File: config.mk
export PLATFORM = asap7
export DESIGN_NAME = binary_to_bcd_seq_flat
export DESIGN_NICKNAME = d
export VERILOG_FILES = /design/src/rtl/binary_to_bcd_seq_if.sv /design/src/rtl/binary_to_bcd_seq.sv /design/src/flat_wrapper.sv
export SDC_FILE = /design/constraint.sdc
export NUM_CORES = 1
export LEC_CHECK = 0
export ABC_AREA = 1
export BUFFER_PORTS_ARGS = -buffer_cell BUFx4_ASAP7_75t_R
export CELL_PAD_IN_SITES_DETAIL_PLACEMENT = 0
export CELL_PAD_IN_SITES_GLOBAL_PLACEMENT = 2
export CORE_MARGIN = 3
export CORE_UTILIZATION = 35
export CORNER = BC
export CTS_CLUSTER_DIAMETER = 30
export DETAILED_ROUTE_END_ITERATION = 10
export GPL_ROUTABILITY_DRIVEN = 0
export PLACE_DENSITY_LB_ADDON = 0.1
export SETUP_SLACK_MARGIN = 20.0
export SYNTH_ARGS = -nofsm -noshare
export SYNTH_HDL_FRONTEND = slang
export SYNTH_SLANG_ARGS = --single-unit
File: constraint.sdc
# times in ps, capacitances in fF
create_clock -name clk -period 170 [get_ports clk]
set_input_delay 17 -clock clk [delete_from_list [all_inputs] [get_ports clk]]
set_output_delay 17 -clock clk [all_outputs]
set_load 0.5 [all_outputs]
File: src/rtl/binary_to_bcd_seq_if.sv
// binary_to_bcd_seq_if: start/done handshake bundle; BIN2BCD_OVERFLOW_EN adds overflow
interface binary_to_bcd_seq_if #(
    parameter int WIDTH  = 8,
    parameter int DIGITS = 3
);
    logic                  start;
    logic [WIDTH-1:0]      bin;
    logic                  busy;
    logic                  done;
    logic [4*DIGITS-1:0]   bcd;
`ifdef BIN2BCD_OVERFLOW_EN
    logic                  overflow;
    modport master (output start, bin, input busy, done, bcd, overflow);
    modport slave  (input start, bin, output busy, done, bcd, overflow);
`else
    modport master (output start, bin, input busy, done, bcd);
    modport slave  (input start, bin, output busy, done, bcd);
`endif
endinterface

File: src/rtl/binary_to_bcd_seq.sv
// binary_to_bcd_seq: one-bit-per-clock double-dabble converter; BIN2BCD_OVERFLOW_EN adds overflow flag
module binary_to_bcd_seq #(
    parameter int WIDTH  = 8,
    parameter int DIGITS = 3
) (
    input logic clk,
    input logic rst,
    binary_to_bcd_seq_if.slave bus
);
    localparam int BW = 4 * DIGITS;
    localparam int RW = BW + WIDTH;
    localparam int CW = $clog2(WIDTH + 1);

    typedef enum logic {IDLE, SHIFT} state_t;

    state_t        state, state_n;
    logic [RW-1:0] sr, adj, shifted;
    logic [CW-1:0] cnt;
    logic [BW-1:0] bcd_q;
    logic          done_q;
    logic          last;

    // add 3 to every digit nibble >= 5, then shift the adjusted value
    always_comb begin
        adj = sr;
        for (int i = 0; i < DIGITS; i++)
            if (sr[WIDTH+4*i +: 4] >= 4'd5) adj[WIDTH+4*i +: 4] = sr[WIDTH+4*i +: 4] + 4'd3;
        shifted = {adj[RW-2:0], 1'b0};
        last    = cnt == CW'(1);
    end

    // next state: launch on start in IDLE, return after the final shift
    always_comb begin
        state_n = state;
        state_n = (state == IDLE) ? (bus.start ? SHIFT : IDLE) : (last ? IDLE : SHIFT);
    end

    // state register
    always_ff @(posedge clk or posedge rst)
        if (rst) state <= IDLE;
        else     state <= state_n;

    // working register, bit counter and registered result/done pulse
    always_ff @(posedge clk or posedge rst)
        if (rst) begin
            sr     <= '0;
            cnt    <= '0;
            bcd_q  <= '0;
            done_q <= 1'b0;
        end else begin
            done_q <= 1'b0;
            if (state == IDLE) begin
                if (bus.start) begin
                    sr  <= {{BW{1'b0}}, bus.bin};
                    cnt <= CW'(WIDTH);
                end
            end else begin
                sr  <= shifted;
                cnt <= cnt - CW'(1);
                if (last) begin
                    bcd_q  <= shifted[RW-1 -: BW];
                    done_q <= 1'b1;
                end
            end
        end

    assign bus.busy = state == SHIFT;
    assign bus.done = done_q;
    assign bus.bcd  = bcd_q;

`ifdef BIN2BCD_OVERFLOW_EN
    localparam logic [31:0] LIMIT = 32'(10 ** DIGITS);

    logic ovf_q, ovf;

    // capture range check at launch, publish it alongside done
    always_ff @(posedge clk or posedge rst)
        if (rst) begin
            ovf_q <= 1'b0;
            ovf   <= 1'b0;
        end else if (state == IDLE && bus.start) begin
            ovf_q <= 32'(bus.bin) >= LIMIT;
            ovf   <= 1'b0;
        end else if (state == SHIFT && last) begin
            ovf   <= ovf_q;
        end

    assign bus.overflow = ovf;
`endif
endmodule

File: src/flat_wrapper.sv
// flat-port wrapper written by rule: the top's interface ports become plain ports
module binary_to_bcd_seq_flat 
#(
    parameter int WIDTH  = 8,
    parameter int DIGITS = 3
)
  (clk, rst, bus_start, bus_bin, bus_busy, bus_done, bus_bcd);
  binary_to_bcd_seq_if #(.WIDTH(WIDTH), .DIGITS(DIGITS)) bus_i ();
  input logic clk;
  input logic rst;
  input wire logic [$bits(bus_i.start)-1:0] bus_start;
  input wire logic [$bits(bus_i.bin)-1:0] bus_bin;
  output wire logic [$bits(bus_i.busy)-1:0] bus_busy;
  output wire logic [$bits(bus_i.done)-1:0] bus_done;
  output wire logic [$bits(bus_i.bcd)-1:0] bus_bcd;
  assign bus_i.start = bus_start;
  assign bus_i.bin = bus_bin;
  assign bus_busy = bus_i.busy;
  assign bus_done = bus_i.done;
  assign bus_bcd = bus_i.bcd;
  binary_to_bcd_seq #(.WIDTH(WIDTH), .DIGITS(DIGITS)) u_core (.clk(clk), .rst(rst), .bus(bus_i));
endmodule
==> results of run 1 <==
==> critical path, delay by kind of cell (launching register included) <==
| kind | cells | cell delay, ps |
|---|---|---|
| AO/OA/AOI/OAI | 1 | 9 |
| flip-flops | 1 | 61 |
| buffers and inverters | 1 | 19 |
| AND/OR/NAND/NOR | 4 | 50 |
==> final cells by class <==
class	count	area [sq um]	share of cell area
Inverter	40	1.78	0.0481
Timing Repair Buffer	44	4.48	0.121
Multi-Input combinational cell	110	11.9	0.321
Clock inverter	1	0.0729	0.00197
Sequential cell	38	14.4	0.390
Tie cell	38	1.66	0.0450
Tap cell	64	1.87	0.0505
Clock buffer	7	0.831	0.0225
==> sequential cells by signal (all words and copies together) (netlist names) <==
name             flops
u_core.bus.bcd      12
u_core.bus.busy      1
u_core.bus.done      1
u_core.cnt           4
u_core.sr           20
==> cell families after synthesis <==
| family | after synthesis |
|---|---|
| and+or+nand+nor | 54 |
| buffers and inverters | 50 |
| DFF | 38 |
| other | 1 |
| AOI/OAI and AO/OA | 51 |
| xor gates and xnor gates | 5 |
==> cells in the mapped netlist <==
library cell,count
INVx1,39
DFFASRHQNx1,38
NOR2x1,24
NAND2x1,23
AOI21x1,20
OAI21x1,14
AO221x1,7
BUFx2,6
AO21x1,5
XOR2x2,4
AND2x2,2
AO22x1,2
BUFx3,2
NOR2x2,2
OAI22x1,2
OR2x2,2
AND3x1,1
BUFx4f,1
BUFx6f,1
INVx2,1
OA21x2,1
TIEHIx1,1
XNOR2x2,1
==> power by group through the flow <==
stage / clock [mW] / combinational (mW) / sequential, mW
after floorplan: 0 / 0.847 / 0.681
final: 0.239 / 1.02 / 0.713
after detailed placement: 0 / 0.992 / 0.725
after global placement: 0 / 0.992 / 0.727
after CTS: 0.245 / 1.03 / 0.715
after global routing: 0.253 / 1.09 / 0.726
==> metrics by stage <==
stage	util	setup slack (ps)	instances	instance area (sq um)
5_1_grt	0.474	11.3	342	36.9
3_5_place_dp	0.444	13.5	321	34.6
4_1_cts	0.469	16.2	339	36.6
2_1_floorplan	-	22.8	236	30.4
6_report	0.474	15.6	342	36.9
3_3_place_gp	0.444	16.5	321	34.6
==> layer usage <==
metal | wire length [microns] | share of wire | vias to the layer above | global-route usage
M3 | 245 | 0.45 | 71 | 0.0519
M1 | - | - | 733 | -
M7 | 0 | 0 | - | 0
M5 | 20 | 0.037 | 0 | 0.0103
M2 | 228 | 0.42 | 989 | 0.0703
M6 | 0 | 0 | 0 | 0
M4 | 50 | 0.092 | 16 | 0.0150
==> path summary, 6_finish.rpt <==
path,from,end,cells past startpoint
max in group asynchronous,rst,u_core.sr[8],3
worst min register to register,u_core.cnt[1],u_core.cnt[1],1
worst max-delay path,u_core.bus.busy,u_core.bus.bcd[11],6
worst max register to register,u_core.bus.busy,u_core.bus.bcd[11],6
min in group asynchronous,rst,u_core.bus.bcd[11],3
worst min-delay path,bus_bin[0],u_core.sr[0],3
==> repair_timing <==
item	CTS	global route
gates cloned	1	0
setup buffers	1	3
pin swaps	1	1
endpoints found under the hold margin	8	0
resized for setup	7	4
hold buffers	8	0
endpoints found under the setup margin	25	26
==> results by group, run 1 <==
Run status
  – Status: finished, final reports clean

Cells and area
  – Leading cell types in the layout, fill and taps excluded: INVx1, DFFASRHQNx1, TIEHIx1
  – Layout cell share with drive strength beyond 1: 0.248
  – Net count reported at finish: roughly 290
  – Area Growth Syn to Fin: 28.2%
  – Filler instances: 431
  – Ant diodes: 0

STA
  – Worst Hold Slack: 5.45 ps
  – RSZ-0062 raised after global routing: true
  – Slew Limit Fails: 0
  – Worst clock skew: 2.97 ps
  – Worst-Margin Slew: 87.6 ps
  – # setup viols final: 0
  – Fin crit period: 154 ps
  – Highest clock rate: 6480 MHz
  – Final period utilization: 0.908
  – Fin. Hold Viols: 0
  – Setup TNS: 0 ps
  – Slew margin rel.: 0.726

Synth
  – Compound-Gate Fraction of Synth Area: 0.211
  – #FFs+latches synth: 38
  – Syn. warnings: 1
  – Netlist cell types: 23
  – Area share of xor/xnor cells in the synthesized design: 0.0278
  – Cells after Synth: 199
  – Largest family of logic cells by synthesized area: compound AO/OA/AOI/OAI gates
  – Syn Area/Cell: about 0.14 sq um
  – Post-synthesis adder-cell area fraction: 0
  – Simple-Gate Fraction of Synth Area: 0.168
  – Synthesized area: between 20 and 30 sq um
  – Sequential-to-total area share from yosys stat: 0.500
  – Share of the synthesized area in the top cell type: 0.500
  – Top cell type by total area after synthesis: DFFASRHQNx1
  – Main area contributors after synthesis: DFFASRHQNx1, AOI21x1, NOR2x1

Setup path
  – R2r setup slk: around 16 ps
  – Setup CP Type: reg2reg
  – Critical-path top delay cell: DFFASRHQNx1
  – Critical Path, Cell by Cell: NOR2x2 -> NAND2x1 -> NOR2x2 -> BUFx6f -> NOR2x1 -> AOI21x1
  – Critical Path Sink Type: flip-flop
  – Most frequent CP cell: NOR2x2
  – Worst Path Arrival: about 180 ps
  – Critical Path RT: 197 ps
  – Startpoint Class: flip-flop
  – Crit Path Max Fanout: 8
  – Crit path largest cell delay: between 60 and 70 ps

Route
  – Vias per inst: 5.29
  – Final antenna-violating net count: 0
  – Vias: approximately 1800
  – Post-route DRC violation count: 0
  – DRT Pass-1 Iters: 3
  – WL per Instance: between 1.5 and 2 microns
  – Final WL: 545 microns
  – DR iter-0 viols: 31

CTS
  – H-tree depth: 2
  – Cts bufs inserted: 5
  – Clock buffer depth: 2
  – Root buf cell: BUFx2
  – Clock Latency Late Sink: approximately 40 ps
  – TritonCTS clock tree: built
  – Clock Sinks: 38
  – Clock slew at reported path FFs: around 26 ps

Power
  – Sequential share of power: 0.361
  – Logic pwr share: 0.519
  – Design internal power: roughly 1.2 mW
  – Pwr dens: about 53000 nW/um^2
  – Sw power: 0.795 mW
  – Clock Power Share: 0.121
  – Pwr Total: between 1.5 and 2 mW
  – Lkg Pwr: ~17 nW
  – Worst vdd ir: approximately 10 mV
  – Sw Share: 0.402

Die
  – Core area: roughly 78 sq um
  – # IOs: 25
  – Die H: 15.1 microns
  – Starting density of the core: 0.370
  – Die area: around 230 sq um
  – Die span in x: 15.1 microns
  – Rows: 32

Worst hold path
  – Tightest Hold Check Type: in2reg

Global route
  – GRT overflow: 0
  – Number of global-route vias before repair: approximately 1700
  – Global-route wire length before repair: about 870 microns
  – GRT Util Overall: 0.0301
  – Largest net degree at the start of global routing: 39

Placement
  – Count of input and output buffers: 24
  – HPWL Detailed: about 400 microns

Flow run
  – Max-Cap Viols: 0
Note: power is estimated with default switching activity, not from simulation.
==> run 2, diff against run 1 <==
--- a/config.mk
+++ b/config.mk
@@ -5,7 +5,6 @@
 export SDC_FILE = /design/constraint.sdc
 export NUM_CORES = 1
 export LEC_CHECK = 0
-export ABC_AREA = 1
 export BUFFER_PORTS_ARGS = -buffer_cell BUFx4_ASAP7_75t_R
 export CELL_PAD_IN_SITES_DETAIL_PLACEMENT = 0
 export CELL_PAD_IN_SITES_GLOBAL_PLACEMENT = 2
@@ -16,7 +15,6 @@
 export DETAILED_ROUTE_END_ITERATION = 10
 export GPL_ROUTABILITY_DRIVEN = 0
 export PLACE_DENSITY_LB_ADDON = 0.1
-export SETUP_SLACK_MARGIN = 20.0
 export SYNTH_ARGS = -nofsm -noshare
 export SYNTH_HDL_FRONTEND = slang
 export SYNTH_SLANG_ARGS = --single-unit
==> run 2 against run 1 <==
  * Cell count is 4.4% lower
  * Routed wire length is 1.5% lower
  * First-iteration DRC count is 71% higher
  * Critical endpoint is now u_core.bus.bcd[3]
==> results by group, run 2 <==
Setup path
  – Setup CP Type: reg2reg
  – Critical Path Sink Type: flip-flop
  – Critical Path RT: 195 ps
  – Critical Path Start: u_core.cnt[3]
  – Startpoint Class: flip-flop
  – Worst Path Arrival: ~190 ps
  – R2R depth: 5
  – R2r setup slk: 4 ps
  – Crit Path Max Fanout: 18
  – Worst reg2reg path startpoint: u_core.cnt[3]
  – RR Endpoint: u_core.bus.bcd[3]

STA
  – Worst-Margin Slew: about 92 ps
  – Fin crit period: about 170 ps
  – Setup TNS: 0 ps
  – Slew Limit Fails: 0
  – Highest clock rate: around 6000 MHz
  – Worst clock skew: between 3 and 4 ps
  – Fin. Hold Viols: 0
  – Final period utilization: 0.976
  – # setup viols final: 0
  – Worst Setup Slack, final: between 4 and 5 ps
  – RSZ-0062 raised after global routing: false
  – Slew margin rel.: 0.714

Route
  – Final antenna-violating net count: 0
  – M3 WL: about 230 microns
  – DR iter-0 viols: 53
  – Vias per inst: roughly 5.6
  – DRT Pass-1 Iters: 3
  – WL M4: around 60 microns
  – M2 WL: approximately 240 microns
  – WL per Instance: around 1.6 microns
  – Vias: roughly 1800
  – Post-route DRC violation count: 0
  – Final WL: 537 microns

Synth
  – Main area contributors after synthesis: DFFASRHQNx1, NAND2x1, OA21x2
  – Top cells by count, synth: DFFASRHQNx1, INVx1, NAND2x1, AO21x1, OA21x2
  – #FFs+latches synth: 38
  – Sequential-to-total area share from yosys stat: 0.510
  – Share of the synthesized area in the top cell type: 0.510
  – Top-count cell post-synth: DFFASRHQNx1
  – Cells after Synth: 190
  – Post-synth top flop: DFFASRHQNx1
  – Netlist cell types: 22
  – Syn. warnings: 1
  – Top cell type by total area after synthesis: DFFASRHQNx1
  – Synthesized area: 28.3 sq um
  – Syn Area/Cell: roughly 0.15 sq um
  – FFs w/ async S/R, synth: 1.00

Cells and area
  – Leading cell types in the layout, fill and taps excluded: DFFASRHQNx1, TIEHIx1, BUFx4
  – Net count reported at finish: around 280
  – Multi-input logic area: approximately 11 sq um
  – Number of flip-flops in the largest register: 20
  – Filler instances: between 400 and 500
  – Area taken by flip-flops and latches: between 10 and 15 sq um
  – Ant diodes: 0
  – Area Growth Syn to Fin: 25.4%
  – Layout cell share with drive strength beyond 1: 0.323
  – Reg with most FFs: u_core.sr

Die
  – # IOs: 25
  – Die area: roughly 220 sq um
  – Die span in x: ~15 microns
  – Starting density of the core: 0.367
  – Core area: just under 80 sq um
  – Rows: 32
  – Die H: ~15 microns

Placement
  – HPWL Detailed: a little under 400 microns
  – Post-Place Worst Slack: between 10 and 15 ps
  – Count of input and output buffers: 24

Power
  – Worst vdd ir: 7.86 mV
  – Pwr dens: roughly 50000 nW/um^2
  – Lkg Pwr: around 17 nW

CTS
  – TritonCTS clock tree: built
  – Clock slew at reported path FFs: about 24 ps
  – Clock Sinks: 38
  – Root buf cell: BUFx2
  – Cts bufs inserted: 5
  – Clock Latency Late Sink: ~38 ps
  – Clock buffer depth: 2
  – H-tree depth: 2

Global route
  – Largest net degree at the start of global routing: 39
  – GRT Util Overall: 0.0295
  – Global-route wire length before repair: about 860 microns
  – GRT overflow: 0
  – Number of global-route vias before repair: 1696

Flow run
  – Max-Cap Viols: 0

Worst hold path
  – Tightest Hold Check Type: in2async

Run status
  – Status: finished, final reports clean
run 2: worst max path at each step:
| stage | endpoint | slack, ps | cells past startpoint |
|---|---|---|---|
| after floorplan | u_core.bus.bcd[1] | 6 | 6 |
| after global placement | u_core.bus.bcd[1] | 12 | 5 |
| after detailed placement | u_core.bus.bcd[3] | 10 | 5 |
| after CTS | u_core.bus.bcd[3] | 6 | 5 |
| after global routing | u_core.bus.bcd[7] | 0.1 | 5 |
| final | u_core.bus.bcd[3] | 4 | 5 |
run 2: timing repair:
item,in CTS,in global routing
setup endpoints to repair,1,0
setup buffers,5,0
hold buffers,1,0
endpoints found under the hold margin,1,0
gates resized for setup,3,0
run 2: per-stage QoR:
stage	std cells	total power, mW	area (sq um)	hold slack (ps)	util
after detailed placement	314	1.59	34.1	38.1	0.444
final	327	1.76	35.4	6.12	0.460
after CTS	327	1.79	35.4	8.80	0.460
after floorplan	227	1.40	29.9	27.5	-
after global placement	314	1.59	34.1	38.1	0.444
after global routing	327	1.85	35.4	6.07	0.460
run 2: kinds of logic (layout without fill, tap and decap cells):
| group | after synthesis | in the layout | synth area share |
|---|---|---|---|
| AO/OA/AOI/OAI | 66 | 66 | 0.255 |
| XOR/XNOR | 2 | 2 | 0.0113 |
| buffers and inverters | 39 | 75 | 0.0830 |
| flip-flops | 38 | 38 | 0.510 |
| other | 1 | 38 | 0.00155 |
| AND/OR/NAND/NOR | 44 | 44 | 0.140 |
run 2: metal layers:
metal  part of all wire  global-route usage
M7                    0                   0
M6                    0                   0
M5                0.011             0.00633
M4                 0.11              0.0194
M3                 0.44              0.0525
M2                 0.44              0.0660
run 2: final cells by class:
cell class | count | area share
clock buffers | 6 | 0.0152
inverters | 27 | 0.0350
well taps | 64 | 0.0527
flip-flops and latches | 38 | 0.406
repair buffers | 42 | 0.120
multi-input cells | 112 | 0.324
tie cells | 38 | 0.0469
run 2: where the power goes:
part	leakage, nW	switching, mW	internal, mW
clock	0.370	0.103	0.0663
combinational	11.9	0.383	0.498
sequential	4.38	0.156	0.558
total	16.7	0.642	1.12
run 2: critical path, cell delays in order, from the launching register on:
cell and delay [ps]:
DFFASRHQNx1 45, INVx1 10, OR5x1 44, BUFx6f 23, NAND2x1 11, OA21x2 16
